## src/rtl/mem_access_if.sv

```systemverilog
// Data-bus port between the memory stage (master) and the data memory/bus (slave).
interface mem_access_if #(parameter int DW = 64);
    logic          dreq_valid;
    logic [DW-1:0] dreq_addr;
    logic [1:0]    dreq_size;
    logic [7:0]    dreq_strobe;
    logic [DW-1:0] dreq_data;
    logic          dresp_ok;
    logic [DW-1:0] dresp_data;

    modport master (
        output dreq_valid, dreq_addr, dreq_size, dreq_strobe, dreq_data,
        input  dresp_ok, dresp_data
    );
    modport slave (
        input  dreq_valid, dreq_addr, dreq_size, dreq_strobe, dreq_data,
        output dresp_ok, dresp_data
    );
endinterface

```

## src/rtl/mem_access.sv

```systemverilog
// Memory-stage access unit: one bus transaction per load/store, pipeline stall
// until completion, load alignment/extension and misalignment detection.
module mem_access #(parameter int DW = 64) (
    input  logic          clk,
    input  logic          reset,
    input  logic          op_valid,
    input  logic          op_load,
    input  logic          op_store,
    input  logic [1:0]    op_size,
    input  logic          op_unsigned,
    input  logic [DW-1:0] op_addr,
    input  logic [DW-1:0] op_wdata,
    input  logic          advance,
    input  logic          flush,
    mem_access_if.master  bus,
    output logic [DW-1:0] rdata,
    output logic          misalign,
    output logic          stall_req
);
    typedef enum logic [1:0] {S_IDLE, S_BUSY, S_HOLD, S_DRAIN} state_e;

    state_e        state_q, state_d;
    logic [DW-1:0] rdata_q, rdata_d;
    logic [DW-1:0] lat_addr_q, lat_addr_d;
    logic [1:0]    lat_size_q, lat_size_d;
    logic [7:0]    lat_strobe_q, lat_strobe_d;
    logic [DW-1:0] lat_data_q, lat_data_d;

    logic          mem_op, mis, issue, done, to_hold;
    logic [2:0]    off;
    logic [7:0]    strb_base, cur_strobe;
    logic [DW-1:0] cur_data, sh, ext;
    logic          sx;

    assign mem_op = op_valid & (op_load | op_store);
    assign off    = op_addr[2:0];

    always_comb begin
        mis       = 1'b0;
        strb_base = 8'h01;
        case (op_size)
            2'd0: begin mis = 1'b0;          strb_base = 8'h01; end
            2'd1: begin mis = op_addr[0];    strb_base = 8'h03; end
            2'd2: begin mis = |op_addr[1:0]; strb_base = 8'h0F; end
            default: begin mis = |op_addr[2:0]; strb_base = 8'hFF; end
        endcase
    end

    assign cur_strobe = op_store ? (strb_base << off) : 8'h00;
    assign cur_data   = op_wdata << {off, 3'b000};

    // Load lane extraction: shift the addressed byte down to bit 0, then extend.
    assign sh = bus.dresp_data >> {off, 3'b000};
    assign sx = ~op_unsigned;
    always_comb begin
        ext = sh;
        case (op_size)
            2'd0:    ext = {{(DW-8){sx & sh[7]}},   sh[7:0]};
            2'd1:    ext = {{(DW-16){sx & sh[15]}}, sh[15:0]};
            2'd2:    ext = {{(DW-32){sx & sh[31]}}, sh[31:0]};
            default: ext = sh;
        endcase
    end

    assign issue    = mem_op & ~mis & ~flush;
    assign misalign = mem_op & mis;

    always_comb begin
        state_d        = state_q;
        rdata_d        = rdata_q;
        lat_addr_d     = lat_addr_q;
        lat_size_d     = lat_size_q;
        lat_strobe_d   = lat_strobe_q;
        lat_data_d     = lat_data_q;
        done           = 1'b0;
        to_hold        = 1'b0;
        stall_req      = 1'b0;
        bus.dreq_valid = 1'b0;

        case (state_q)
            S_IDLE: begin
                bus.dreq_valid = issue;
                stall_req      = mem_op & ~mis & ~bus.dresp_ok;
                if (issue) begin
                    if (bus.dresp_ok) begin
                        done    = 1'b1;
                        to_hold = ~advance;
                        state_d = advance ? S_IDLE : S_HOLD;
                    end else begin
                        state_d = S_BUSY;
                    end
                end
            end
            S_BUSY: begin
                bus.dreq_valid = 1'b1;
                stall_req      = ~bus.dresp_ok;
                if (bus.dresp_ok) begin
                    done    = 1'b1;
                    to_hold = ~advance & ~flush;
                    state_d = (advance | flush) ? S_IDLE : S_HOLD;
                end else if (flush) begin
                    // EX/MEM may change once flushed, so freeze the payload now.
                    lat_addr_d   = op_addr;
                    lat_size_d   = op_size;
                    lat_strobe_d = cur_strobe;
                    lat_data_d   = cur_data;
                    state_d      = S_DRAIN;
                end
            end
            S_HOLD: begin
                if (advance | flush) state_d = S_IDLE;
            end
            default: begin
                bus.dreq_valid = 1'b1;
                stall_req      = 1'b1;
                if (bus.dresp_ok) state_d = S_IDLE;
            end
        endcase

        if (to_hold) rdata_d = op_load ? ext : '0;
    end

    always_comb begin
        rdata = '0;
        if (state_q == S_HOLD)  rdata = rdata_q;
        else if (done & op_load) rdata = ext;
    end

    always_comb begin
        if (state_q == S_DRAIN) begin
            bus.dreq_addr   = lat_addr_q;
            bus.dreq_size   = lat_size_q;
            bus.dreq_strobe = lat_strobe_q;
            bus.dreq_data   = lat_data_q;
        end else begin
            bus.dreq_addr   = op_addr;
            bus.dreq_size   = op_size;
            bus.dreq_strobe = cur_strobe;
            bus.dreq_data   = cur_data;
        end
    end

    always_ff @(posedge clk or negedge reset) begin
        if (!reset) begin
            state_q      <= S_IDLE;
            rdata_q      <= '0;
            lat_addr_q   <= '0;
            lat_size_q   <= '0;
            lat_strobe_q <= '0;
            lat_data_q   <= '0;
        end else begin
            state_q      <= state_d;
            rdata_q      <= rdata_d;
            lat_addr_q   <= lat_addr_d;
            lat_size_q   <= lat_size_d;
            lat_strobe_q <= lat_strobe_d;
            lat_data_q   <= lat_data_d;
        end
    end
endmodule

```

## src/flat_wrapper.sv

```systemverilog
// flat-port wrapper written by rule: the top's interface ports become plain ports
module mem_access_flat 
#(parameter int DW = 64)
  (clk, reset, op_valid, op_load, op_store, op_size, op_unsigned, op_addr, op_wdata, advance, flush, rdata, misalign, stall_req, bus_dreq_valid, bus_dreq_addr, bus_dreq_size, bus_dreq_strobe, bus_dreq_data, bus_dresp_ok, bus_dresp_data);
  mem_access_if #(.DW(DW)) bus_i ();
  input  logic clk;
  input  logic reset;
  input  logic op_valid;
  input  logic op_load;
  input  logic op_store;
  input  logic [1:0] op_size;
  input  logic op_unsigned;
  input  logic [DW-1:0] op_addr;
  input  logic [DW-1:0] op_wdata;
  input  logic advance;
  input  logic flush;
  output logic [DW-1:0] rdata;
  output logic misalign;
  output logic stall_req;
  output wire logic [$bits(bus_i.dreq_valid)-1:0] bus_dreq_valid;
  output wire logic [$bits(bus_i.dreq_addr)-1:0] bus_dreq_addr;
  output wire logic [$bits(bus_i.dreq_size)-1:0] bus_dreq_size;
  output wire logic [$bits(bus_i.dreq_strobe)-1:0] bus_dreq_strobe;
  output wire logic [$bits(bus_i.dreq_data)-1:0] bus_dreq_data;
  input wire logic [$bits(bus_i.dresp_ok)-1:0] bus_dresp_ok;
  input wire logic [$bits(bus_i.dresp_data)-1:0] bus_dresp_data;
  assign bus_dreq_valid = bus_i.dreq_valid;
  assign bus_dreq_addr = bus_i.dreq_addr;
  assign bus_dreq_size = bus_i.dreq_size;
  assign bus_dreq_strobe = bus_i.dreq_strobe;
  assign bus_dreq_data = bus_i.dreq_data;
  assign bus_i.dresp_ok = bus_dresp_ok;
  assign bus_i.dresp_data = bus_dresp_data;
  mem_access #(.DW(DW)) u_core (.clk(clk), .reset(reset), .op_valid(op_valid), .op_load(op_load), .op_store(op_store), .op_size(op_size), .op_unsigned(op_unsigned), .op_addr(op_addr), .op_wdata(op_wdata), .advance(advance), .flush(flush), .bus(bus_i), .rdata(rdata), .misalign(misalign), .stall_req(stall_req));
endmodule
```

## config.mk

```make
export PLATFORM = asap7
export DESIGN_NAME = mem_access_flat
export DESIGN_NICKNAME = d
export VERILOG_FILES = /design/src/rtl/mem_access_if.sv /design/src/rtl/mem_access.sv /design/src/flat_wrapper.sv
export SDC_FILE = /design/constraint.sdc
export NUM_CORES = 1
export LEC_CHECK = 0
export BUFFER_PORTS_ARGS = -buffer_cell BUFx2_ASAP7_75t_R
export CAP_MARGIN = 25
export CELL_PAD_IN_SITES_DETAIL_PLACEMENT = 0
export CELL_PAD_IN_SITES_GLOBAL_PLACEMENT = 1
export CORE_ASPECT_RATIO = 1.4
export CORE_MARGIN = 1.2
export CORE_UTILIZATION = 44
export CORNER = BC
export CTS_BUF_LIST = BUFx16f_ASAP7_75t_R
export DETAILED_ROUTE_END_ITERATION = 6
export PLACE_DENSITY = 0.88
export SKIP_CTS_REPAIR_TIMING = 1
export SLEW_MARGIN = 20
export SYNTH_ARGS = -nofsm -noshare
export SYNTH_HDL_FRONTEND = slang
export SYNTH_SLANG_ARGS = --single-unit
```

## constraint.sdc

```tcl
# times in ps, capacitances in fF
create_clock -name clk -period 260 [get_ports clk]
set_clock_uncertainty 15 [all_clocks]
set_input_delay 26 -clock clk [delete_from_list [all_inputs] [get_ports clk]]
set_output_delay 26 -clock clk [all_outputs]
set_load 5 [all_outputs]
```

; ---- After elaboration in Yosys (flattened, before gate mapping)
; Cells that the tools add are included.
[op_classes]
bitwise_logic = 17
n_eq_ne = 8
n_shift = 3
reduce_logical = 7
muxes = 29
[ops]
columns = operator, n
row1 = 64-bit 2-to-1 mux, 5
row2 = 64-bit one-hot mux with 3 select lines, 1
row3 = 64-bit by 6-bit << shifter with 64-bit output, 1
row4 = 64-bit by 6-bit >> shifter with 64-bit output, 1
row5 = 8-bit one-hot mux with 3 select lines, 1
row6 = 2-bit 2-to-1 mux, 9
row7 = 8-bit 2-to-1 mux, 2
row8 = 1-bit bitwise AND, 10
row9 = 8-bit by 3-bit << shifter with 8-bit output, 1
row10 = 2-bit == test (second input constant), 3
row11 = 1-bit one-hot mux with 2 select lines, 3
row12 = 1-bit one-hot mux with 3 select lines, 2
row13 = 2-bit one-hot mux with 3 select lines, 1
row14 = 1-bit 2-to-1 mux, 5
row15 = 1-bit NOT, 5
row16 = 2-bit by 1-bit == test with 1-bit output (second input constant), 2
row17 = 2-bit zero test, 2
row18 = 2-bit by 1-bit inequality test with 1-bit output (second input constant), 2
row19 = 4-bit AND reduction, 1
row20 = 4-bit nonzero test, 1
row21 = 3-bit inequality test (second input constant), 1
row22 = 3-bit AND reduction, 1
row23 = 3-bit OR reduction, 1
row24 = 1-bit bitwise OR, 2
row25 = 2-bit OR reduction, 1
[word_totals]
regBits = 204
inputBits = 203
output_inout_bits = 205
elab_cells = 70

; ---- Logic depth before layout (Yosys ltp)
; Gate-level depths: netlist of run 1.
[depth]
ltp_word = 10
ltp_mapped = 9
mapped_depth_nobuf = 6

; ---- Least setup slack after synthesis of run 1
; OpenSTA, ideal clock, no wires.
[synth_timing]
kind = input port to output port
from = in op_size[1]
to = out rdata[10]
path_buffers = 4
t_required_ps = 219.0
cell_stages = 9
arrival_time_ps = 208.8
slack_ps = 10.2
cell_sequence = BUFx6f OR2x2 BUFx6f AO221x2 OA21x2 OR4x1 BUFx6f BUFx12f OAI22x1
[synth_via]
elab_chain_cells = 10
elab_cells_between_ends = 13
classes_between = 2 x eq/ne / 6 x mux / 4 x bitwise / 1 x reduce/logical
[synth_rtl]
columns = element, line_no
row1 = start: declaration, flat_wrapper.sv:11  ; input logic [1:0] op_size;
row2 = "2-bit == test, or another cell as far along", "mem_access.sv:41, mem_access.sv:57"
row3 = 1-bit one-hot mux with 3 select lines, mem_access.sv:41  ; case (op_size)
row4 = 1-bit NOT, mem_access.sv:65  ; assign issue = mem_op & ~mis & ~flush;
row5 = 1-bit bitwise AND (2 in series), mem_access.sv:65
row6 = 1-bit 2-to-1 mux, mem_access.sv:84  ; if (issue) begin
row7 = 1-bit one-hot mux with 2 select lines, mem_access.sv:80  ; case (state_q)
row8 = 1-bit bitwise AND, mem_access.sv:126  ; else if (done & op_load) rdata = ext;
row9 = 64-bit 2-to-1 mux *, mem_access.sv:126
row10 = 64-bit 2-to-1 mux *, mem_access.sv:125  ; if (state_q == S_HOLD) rdata = rdata_q;
row11 = end: declaration, flat_wrapper.sv:17  ; output logic [DW-1:0] rdata;
; Mark *: on every way between the ends. The rest lies on a longest branch, timed or not.

; ---- Worst setup path in the final report of run 1
[layout_timing]
from = reg u_core.state_q[0]
to = out bus_dreq_data[37]
[layout_via]
elab_chain_cells = 2
[layout_rtl]
columns = element, line_no
row1 = start: declaration, mem_access.sv:22  ; state_e state_q, state_d;
row2 = start signal: assignment, mem_access.sv:152  ; state_q <= state_d;
row3 = 2-bit == test, mem_access.sv:130  ; if (state_q == S_DRAIN) begin
row4 = 64-bit 2-to-1 mux, mem_access.sv:130
row5 = end: declaration, flat_wrapper.sv:24  ; output wire logic [$bits(bus_i.dreq_data)-1:0] bus_dreq_data;
; No other way between the ends.

==> key figures, run 1 <==
Outcome
  • Outcome: finished with violations
  • Failing checks: negative setup slack

Logic synthesis
  • Most common flop cell mapped by yosys: DFFASRHQNx1
  • Synth async-reset ratio: 1.00
  • Syn Inst Count: 1840
  • Mapped cell area: about 230 um2
  • Seq cells post-synth: between 200 and 250
  • Warnings from Yosys: 1
  • Seq/Total Area, Yosys: 0.331
  • Post-synthesis cell type count: 31
  • Average size of a mapped cell: roughly 0.13 um2

Route
  • First-pass DRT Iterations: 4
  • DRC violation total after the first TritonRoute iteration: between 600 and 700
  • M4 WL post-DR: ~1100 um
  • WL M3: 4430 um
  • Via/cell ratio: roughly 7.7
  • Wire per inst: about 2.8 um
  • Detail Route Antenna Nets: 0
  • WL final: 8520 um
  • DR DRC count: 0
  • Vias: between 20000 and 25000
  • M2 WL: 2480 um

Worst setup path
  • Worst path max stage delay: 47 ps
  • Crit Path Class: flop to output pin
  • Worst-path fanout max: 11
  • Startpoint Class: flop
  • Ordered cell list for the critical path: BUFx3, BUFx6f, NOR2x2, BUFx3, BUFx16f, NAND2x1, OA21x2, BUFx2
  • Crit path top cell by count: BUFx3
  • CP max-delay cell: DFFASRHQNx1
  • Type of destination of the critical path: output pin
  • Arr. time, crit path: about 250 ps
  • Required @ worst endpoint: 219 ps

Floorplanning
  • Die X: around 22 um
  • Core Region: approximately 520 um2
  • IO Pins: around 410
  • Die Height: 29.7 um
  • Placement row count: 100
  • Initial core utilization: 0.446
  • Area of the die: between 600 and 700 um2

Power and ir drop
  • Max IR drop VDD: slightly below 0.007 V
  • Clock Power Share: 0.196
  • Pwr/cell area: 14800 nW/um2
  • Flop pwr share: 0.422
  • Comb power frac: 0.382
  • Cell Int Power: between 3 and 4 mW
  • Leakage Power: 206 nW
  • Switching share of total power: 0.364
  • P_sw: ~1.8 mW

Clock tree
  • Root Driver: BUFx16f
  • Clock transition at path regs: ~16 ps
  • H-tree depth: 1
  • Clock latency on the worst-skew pair: 56 ps
  • CTS max path bufs: 3
  • Sink Count: just over 200
  • TritonCTS clock tree: built
  • Num CTS Buffers: 13

STA
  • Final Hold Fails: 0
  • Slew @ Worst Pin: between 100 and 150 ps
  • Slew margin rel.: 0.595
  • RSZ-0062 raised after global routing: yes
  • Period Utilization, post-route: 1.10
  • Tmin final: between 200 and 300 ps
  • Final setup fails: 210
  • Setup ws final: -26.5 ps
  • Pins Over Slew Limit: 0
  • Fmax: 3490 MHz

Place
  • Final GP Congestion: approximately 0.64
  • # placed instances: around 2700
  • Pre-CTS setup slack: -20.7 ps
  • DPL Wire Length: around 6000 um
  • Number of port buffers: between 400 and 500

GRT
  • Number of global-route vias before repair: 18800
  • Largest net degree at the start of global routing: 73
  • First-pass GRT wire length: about 11000 um
  • GR Util All Layers: 0.135
  • Overflow after GRT: 0

Run
  • Max-Cap Viols: 0

Cells and area
  • Fillers: between 2000 and 3000
  • Syn-to-layout area delta: 39.7%
  • Layout cell share with drive strength beyond 1: 0.489
  • ANT cells: 0
  • Nets: 2985
  • Non-Filler Instances: ~3000

Worst hold path
  • HP Class: input port to flop
Yosys cell counts, types with 2 or more instances:
cell type	n	share of area
NOR2x1	185	0.069
AOI22x1	16	0.010
OR3x1	63	0.024
BUFx12f	6	0.0067
OR4x1	5	0.0022
BUFx6f	3	0.0019
OR2x2	22	0.0082
INVx1	59	0.011
BUFx3	12	0.0045
BUFx2	167	0.052
AOI21x1	52	0.026
AND4x1	33	0.014
AND2x2	141	0.053
DFFASRHQNx1	204	0.33
OAI21x1	39	0.019
OA22x2	8	0.0050
AO21x1	292	0.11
AND3x1	37	0.014
OA21x2	88	0.038
AO22x1	32	0.018
OAI22x1	119	0.074
INVx2	2	0.00050
AO32x1	5	0.0025
OA211x2	88	0.044
NAND2x1	156	0.058
final timing paths:
kind                                     from  depth (start not counted)  slack [ps]               endpoint
min                        bus_dresp_data[57]                          5           2     u_core.rdata_q[57]
min reg2reg                u_core.rdata_q[32]                          1          25     u_core.rdata_q[32]
max                         u_core.state_q[0]                          8         -27      bus_dreq_data[37]
max reg2reg                 u_core.state_q[1]                          6          -3  u_core.lat_addr_q[42]
min in group asynchronous               reset                          5          15     u_core.rdata_q[60]
max in group asynchronous               reset                          5         157   u_core.lat_addr_q[2]
flip-flops by register name, summed over array words and instances, names as in the netlist:
signal	cells
u_core.lat_strobe_q	8
u_core.lat_addr_q	64
u_core.rdata_q	64
u_core.state_q	2
u_core.lat_size_q	2
u_core.lat_data_q	64
power groups by stage:
stage / registers [mW] / logic (mW) / clock network, mW
detailed placement: 2.01 / 1.66 / 0
finish: 2.05 / 1.85 / 0.950
floorplan: 1.97 / 1.25 / 0
CTS: 1.98 / 1.67 / 0.953
global placement: 2.00 / 1.64 / 0
global route: 2.07 / 1.91 / 0.984
cells by family after synthesis:
kind of cell	share of synthesized area
AOI/OAI and AO/OA	0.349
and+or+nand+nor	0.243
buffers and inverters	0.0772
DFF	0.331
other	0.000187
per-stage QoR:
step	power (mW)	cell area, um2	hold WS (ps)	utilization	setup TNS [ps]
final	4.85	327	2.34	0.622	-3455
after global routing	4.96	327	0.485	0.622	-5051
after CTS	4.60	291	-41.7	0.554	-5357
after detailed placement	3.66	286	25.2	0.545	-983
after global placement	3.64	286	24.9	0.545	-905
after floorplan	3.22	243	-5.90	-	0
routing by layer:
layer / up-vias / GRT usage / part of all wire
M7: - / 0.00221 / 0.0019
M6: 4 / 0.0000944 / 0.00059
M5: 8 / 0.0531 / 0.058
M4: 317 / 0.0428 / 0.13
M3: 2074 / 0.287 / 0.52
M2: 12500 / 0.273 / 0.29
M1: 8163 / - / -
cell type report:
cell class / count / area [um2] / area share
multi-input combinational: 1392 / 144 / 0.440
timing repair buffer: 906 / 82.8 / 0.254
sequential: 204 / 77.3 / 0.237
tie: 204 / 8.92 / 0.0273
tap: 200 / 5.83 / 0.0179
clock buffer: 13 / 4.17 / 0.0128
inverter: 61 / 2.77 / 0.00848
clock inverter: 9 / 0.933 / 0.00286
layout by cell type, fill, tap and decap left out, types with 2 or more instances in the layout:
cell / Yosys / final
INVx1: 59 / 58
NAND2x1: 156 / 139
BUFx3: 12 / 337
OR2x6: 0 / 6
OAI22x1: 119 / 119
BUFx4: 0 / 2
OAI21x1: 39 / 39
AND3x1: 37 / 37
NOR2x2: 0 / 56
DFFASRHQNx1: 204 / 204
BUFx16f: 0 / 15
OR4x2: 0 / 3
OA22x2: 8 / 8
BUFx2: 167 / 448
NAND2x2: 0 / 17
TIEHIx1: 1 / 204
INVx4: 0 / 2
AO21x1: 292 / 292
BUFx12f: 6 / 22
BUFx4f: 0 / 16
BUFx6f: 3 / 75
AOI22x1: 16 / 16
NOR2x1: 185 / 129
OR3x1: 63 / 63
OR4x1: 5 / 3
AOI21x1: 52 / 52
AND2x2: 141 / 141
OA21x2: 88 / 88
AND4x1: 33 / 32
BUFx10: 0 / 2
OR2x2: 22 / 22
AO22x1: 32 / 32
AO32x1: 5 / 5
OA211x2: 88 / 88
BUFx24: 0 / 2
INVx2: 2 / 6
critical path: cells and delay by family (launching register included):
kind,cells,cell delay [ps]
flops,1,47
buf+inv,5,86
compound gates,1,17
simple gates,2,28
(Power assumes the default switching activity.)
==> run 2: changes to the inputs <==
- CORE_UTILIZATION: 44 -> 32
- CTS_BUF_LIST: BUFx16f_ASAP7_75t_R -> unset
- PLACE_DENSITY: 0.88 -> 0.69
==> run 2 against run 1 <==
Against the previous run:
- the run still ends with negative setup slack unresolved
- first-iteration DRC count decreased by 24%
- power increased by 1.0%
- via count increased by 0.93%
- sequential power about the same
- global-route usage decreased by 2.5 points
- core utilization decreased by 15 points
- critical endpoint is now rdata[42]
==> key figures, run 2 (synthesized netlist as in run 1, its figures left out) <==
STA
  • Slew @ Worst Pin: between 100 and 150 ps
  • Period Utilization, post-route: 1.14
  • Tmin final: roughly 300 ps
  • Setup ws final: -37.2 ps
  • Final setup TNS: -5067 ps
  • Final setup fails: 202
  • Final Hold Fails: 0
  • Slew margin rel.: 0.564
  • RSZ-0062 raised after global routing: yes
  • Fmax: ~3400 MHz
  • Pins Over Slew Limit: 0

Floorplanning
  • Core Region: 720 um2
  • Placement row count: 117
  • Initial core utilization: 0.325
  • Die Height: 34.4 um
  • IO Pins: approximately 410
  • Die X: approximately 25 um
  • Area of the die: slightly below 900 um2

Power and ir drop
  • Cell Int Power: ~3.1 mW
  • Comb power frac: 0.387
  • Flop pwr share: 0.418
  • Switching share of total power: 0.359
  • P_sw: between 1.5 and 2 mW
  • Leakage Power: roughly 220 nW
  • Max IR drop VDD: between 0.005 and 0.006 V
  • Clock Power Share: 0.195
  • Pwr/cell area: 14500 nW/um2

Place
  • Pre-CTS setup slack: -21.1 ps
  • Number of port buffers: 407
  • Placed cell areas: ~290 um2
  • DPL Wire Length: ~6600 um
  • Final GP Congestion: 0.600

Cells and area
  • Layout cell share with drive strength beyond 1: 0.510
  • Most frequent cells in the layout: BUFx2, BUFx3, AO21x1, DFFASRHQNx1, TIEHIx1
  • Syn-to-layout area delta: 44.3%
  • Biggest regs: u_core.lat_addr_q (64), u_core.lat_data_q (64), u_core.rdata_q (64)
  • Nets: around 3100
  • Fillers: ~3600
  • Area of the multi-input gates: ~140 um2
  • Register Area: just under 80 um2
  • ANT cells: 0
  • Design area: ~340 um2
  • Leading cell type in the layout, fill and taps excluded: BUFx2

GRT
  • First-pass GRT wire length: roughly 12000 um
  • Number of global-route vias before repair: roughly 19000
  • GR Util All Layers: 0.110
  • Overflow after GRT: 0
  • Largest net degree at the start of global routing: 49

Route
  • Wire per inst: roughly 2.9 um
  • Detail Route Antenna Nets: 0
  • First-pass DRT Iterations: 4
  • WL final: ~9100 um
  • Vias: between 20000 and 25000
  • DR DRC count: 0
  • DRC violation total after the first TritonRoute iteration: 470
  • Via/cell ratio: roughly 7.4

Outcome
  • Failing checks: negative setup slack
  • Outcome: finished with violations

Clock tree
  • Num CTS Buffers: 14
  • Sink Count: ~200
  • TritonCTS clock tree: built
  • Root Driver: BUFx8
  • CTS max path bufs: 3
  • Clock transition at path regs: roughly 14 ps
  • Clock latency on the worst-skew pair: around 65 ps
  • H-tree depth: 1

Worst setup path
  • Arr. time, crit path: around 260 ps
  • Crit Path Class: flop to output pin
  • Startpoint Class: flop
  • Required @ worst endpoint: roughly 220 ps
  • Type of destination of the critical path: output pin
  • Worst-path fanout max: 14

Run
  • Max-Cap Viols: 0

Worst hold path
  • HP Class: input port to flop
==> run 2: cell type report <==
class                      instances  share of cell area
clock buffer                      17              0.0134
clock inverter                     4             0.00104
inverter                          61             0.00821
multi-input combinational       1391               0.427
sequential                       204               0.229
tap                              234              0.0202
tie                              204              0.0264
timing repair buffer            1024               0.275
==> run 2: final timing paths <==
check	from	end	slack [ps]	cells after the start
max	u_core.state_q[1]	rdata[42]	-37	7
min	op_wdata[13]	u_core.lat_data_q[53]	0.5	5
max reg2reg	u_core.state_q[0]	u_core.lat_addr_q[56]	2	7
min reg2reg	u_core.rdata_q[11]	u_core.rdata_q[11]	26	1
max in group asynchronous	reset	u_core.rdata_q[45]	173	4
min in group asynchronous	reset	u_core.lat_strobe_q[7]	9	4
==> run 2: metal layers <==
layer	up-vias	routed length [um]	global-route usage	share of wire
M6	0	0	0	0
M2	12900	2870	0.220	0.32
M7	-	0	0	0
M1	8394	-	-	-
M5	2	471	0.0382	0.052
M3	1688	4770	0.240	0.53
M4	276	934	0.0346	0.10
==> run 2: per-stage QoR <==
stage           util  total power, mW  hold slack (ps)  std cells
2_1_floorplan      -             3.22            -5.90       2043
3_3_place_gp   0.398             3.66             25.1       2719
3_5_place_dp   0.398             3.68             25.2       2719
4_1_cts        0.405             4.63            -47.0       2740
5_1_grt        0.469             5.04           0.0264       3139
6_report       0.469             4.90            0.504       3139
==> run 2: critical path: stages, from the launching register on <==
cell         delay, ps
DFFASRHQNx1         53
BUFx3               20
INVx4                7
OR4x2               34
BUFx6f              18
BUFx12f             18
OAI22x1             13
BUFx3               20
==> run 2: power by group through the flow <==
stage	Combinational (mW)	Clock [mW]	Sequential, mW
after floorplan	1.25	0	1.97
final	1.90	0.954	2.05
after global placement	1.66	0	2.00
after global routing	1.97	1.00	2.07
after detailed placement	1.67	0	2.01
after CTS	1.68	0.968	1.99
==> run 3: changes to the inputs <==
--- a/config.mk
+++ b/config.mk
@@ -7,5 +7,5 @@
 export LEC_CHECK = 0
 export BUFFER_PORTS_ARGS = -buffer_cell BUFx2_ASAP7_75t_R
-export CAP_MARGIN = 25
+export CAP_MARGIN = 20
 export CELL_PAD_IN_SITES_DETAIL_PLACEMENT = 0
 export CELL_PAD_IN_SITES_GLOBAL_PLACEMENT = 1
==> constraint.sdc (replaced) <==
# times in ps, capacitances in fF
create_clock -name clk -period 260 [get_ports clk]
set_clock_uncertainty 15 [all_clocks]
set_input_delay 39 -clock clk [delete_from_list [all_inputs] [get_ports clk]]
set_output_delay 39 -clock clk [all_outputs]
set_load 5 [all_outputs]
==> run 3 against run 2 <==
Against the previous run:
- the run still ends with negative setup slack unresolved
- non-clock buffer count shrank 92
- via count shrank 1.7%
- setup slack lost 17 ps
- largest cell class unchanged
- hold slack gained 1.1 ps
- clock-buffer cell count is the same
==> key figures, run 3 (synthesized netlist as in run 1, its figures left out) <==
Clock tree
  • Clock transition at path regs: between 15 and 20 ps
  • CTS max path bufs: 3
  • Sink Count: around 200
  • Root Driver: BUFx8
  • H-tree depth: 1
  • TritonCTS clock tree: built
  • Num CTS Buffers: 13
  • Clock latency on the worst-skew pair: roughly 67 ps

Route
  • Detail Route Antenna Nets: 0
  • WL final: just under 9000 um
  • DRC violation total after the first TritonRoute iteration: between 300 and 400
  • DR DRC count: 0
  • Via/cell ratio: ~7.5
  • First-pass DRT Iterations: 4
  • Wire per inst: ~2.9 um
  • Vias: approximately 23000

Worst setup path
  • Worst-path fanout max: 8
  • Arr. time, crit path: 260 ps
  • Startpoint Class: flop
  • Ordered cell list for the critical path: BUFx3, OA21x2, OR4x2, BUFx12f, BUFx12f, OAI22x1, BUFx3
  • Crit Path Class: flop to output pin
  • Required @ worst endpoint: between 200 and 250 ps
  • Type of destination of the critical path: output pin
  • CP max-delay cell: DFFASRHQNx1
  • Worst path max stage delay: between 40 and 50 ps

STA
  • Setup ws final: -54.0 ps
  • Slew margin rel.: 0.536
  • Pins Over Slew Limit: 0
  • Tmin final: roughly 310 ps
  • Final setup fails: 202
  • Slew @ Worst Pin: 148 ps
  • Final setup TNS: -8347 ps
  • RSZ-0062 raised after global routing: yes
  • Hold slack: around 1.6 ps
  • Fmax: 3190 MHz
  • Final Hold Fails: 0
  • Period Utilization, post-route: 1.21

Place
  • Final GP Congestion: 0.609
  • Number of port buffers: just over 400
  • # placed instances: roughly 2700
  • DPL Wire Length: between 6000 and 7000 um
  • Pre-CTS setup slack: -42.3 ps
  • Placed cell areas: 289 um2

Cells and area
  • Nets: about 3000
  • Most frequent cells in the layout: BUFx2, BUFx3, AO21x1, DFFASRHQNx1, TIEHIx1
  • Syn-to-layout area delta: 41.1%
  • Util after Layout: 0.458
  • ANT cells: 0
  • Layout cell share with drive strength beyond 1: 0.484
  • Non-Filler Instances: about 3000
  • Leading cell type in the layout, fill and taps excluded: BUFx2
  • Biggest regs: u_core.lat_addr_q (64), u_core.lat_data_q (64), u_core.rdata_q (64)
  • Design area: around 330 um2
  • Fillers: approximately 3700

GRT
  • Overflow after GRT: 0
  • First-pass GRT wire length: 12000 um
  • Largest net degree at the start of global routing: 50
  • GR Util All Layers: 0.111
  • Number of global-route vias before repair: ~19000

Floorplanning
  • Initial core utilization: 0.325
  • Core Region: about 720 um2
  • IO Pins: 408
  • Die X: about 25 um
  • Area of the die: slightly below 900 um2
  • Die Height: around 34 um
  • Placement row count: around 120

Run
  • Max-Cap Viols: 0

Outcome
  • Outcome: finished with violations
  • Failing checks: negative setup slack

Power and ir drop
  • Max IR drop VDD: 0.00577 V
  • Pwr/cell area: between 15000 and 20000 nW/um2
  • Overall Power: about 5.0 mW
  • Leakage Power: roughly 210 nW

Worst hold path
  • HP Class: input port to flop
[run 3: final timing paths]
check                                   start  depth (start not counted)               endpoint  slack, ps
setup / recovery            u_core.state_q[0]                          7               rdata[2]        -54
hold / removal                    op_wdata[0]                          4   u_core.lat_data_q[0]          2
setup reg to reg            u_core.state_q[1]                          7     u_core.rdata_q[31]         15
hold reg to reg            u_core.rdata_q[13]                          1     u_core.rdata_q[13]         26
max in group asynchronous               reset                          4  u_core.lat_addr_q[27]        172
min in group asynchronous               reset                          4     u_core.rdata_q[62]          7
[run 3: where the power goes]
part	switching (mW)	total (mW)	internal [mW]
clock network	0.472	0.982	0.511
registers	0.393	2.03	1.63
logic	0.900	1.98	1.08
total	1.76	4.98	3.22
[run 3: area by class of cell]
type,count,area [um2],area share
Sequential cell,204,77.3,0.234
Multi-Input combinational cell,1389,142,0.430
Tap cell,234,6.82,0.0207
Clock buffer,17,4.61,0.0140
Tie cell,204,8.92,0.0270
Timing Repair Buffer,932,87.2,0.264
Inverter,61,2.74,0.00831
Clock inverter,5,0.452,0.00137
[run 3: worst max-delay path: cells and delay by family, from the launching register on]
kind | cells | cell delay, ps
buf+inv | 4 | 71
compound gates | 2 | 28
flops | 1 | 44
simple gates | 1 | 38
[run 3: per-layer routing]
layer / track usage / up-vias / wire length (um)
M2: 0.228 / 12800 / 2890
M4: 0.0319 / 267 / 917
M7: 0.00159 / - / 13
M6: 0 / 6 / 0
M1: - / 8204 / -
M5: 0.0356 / 6 / 390
M3: 0.242 / 1660 / 4700
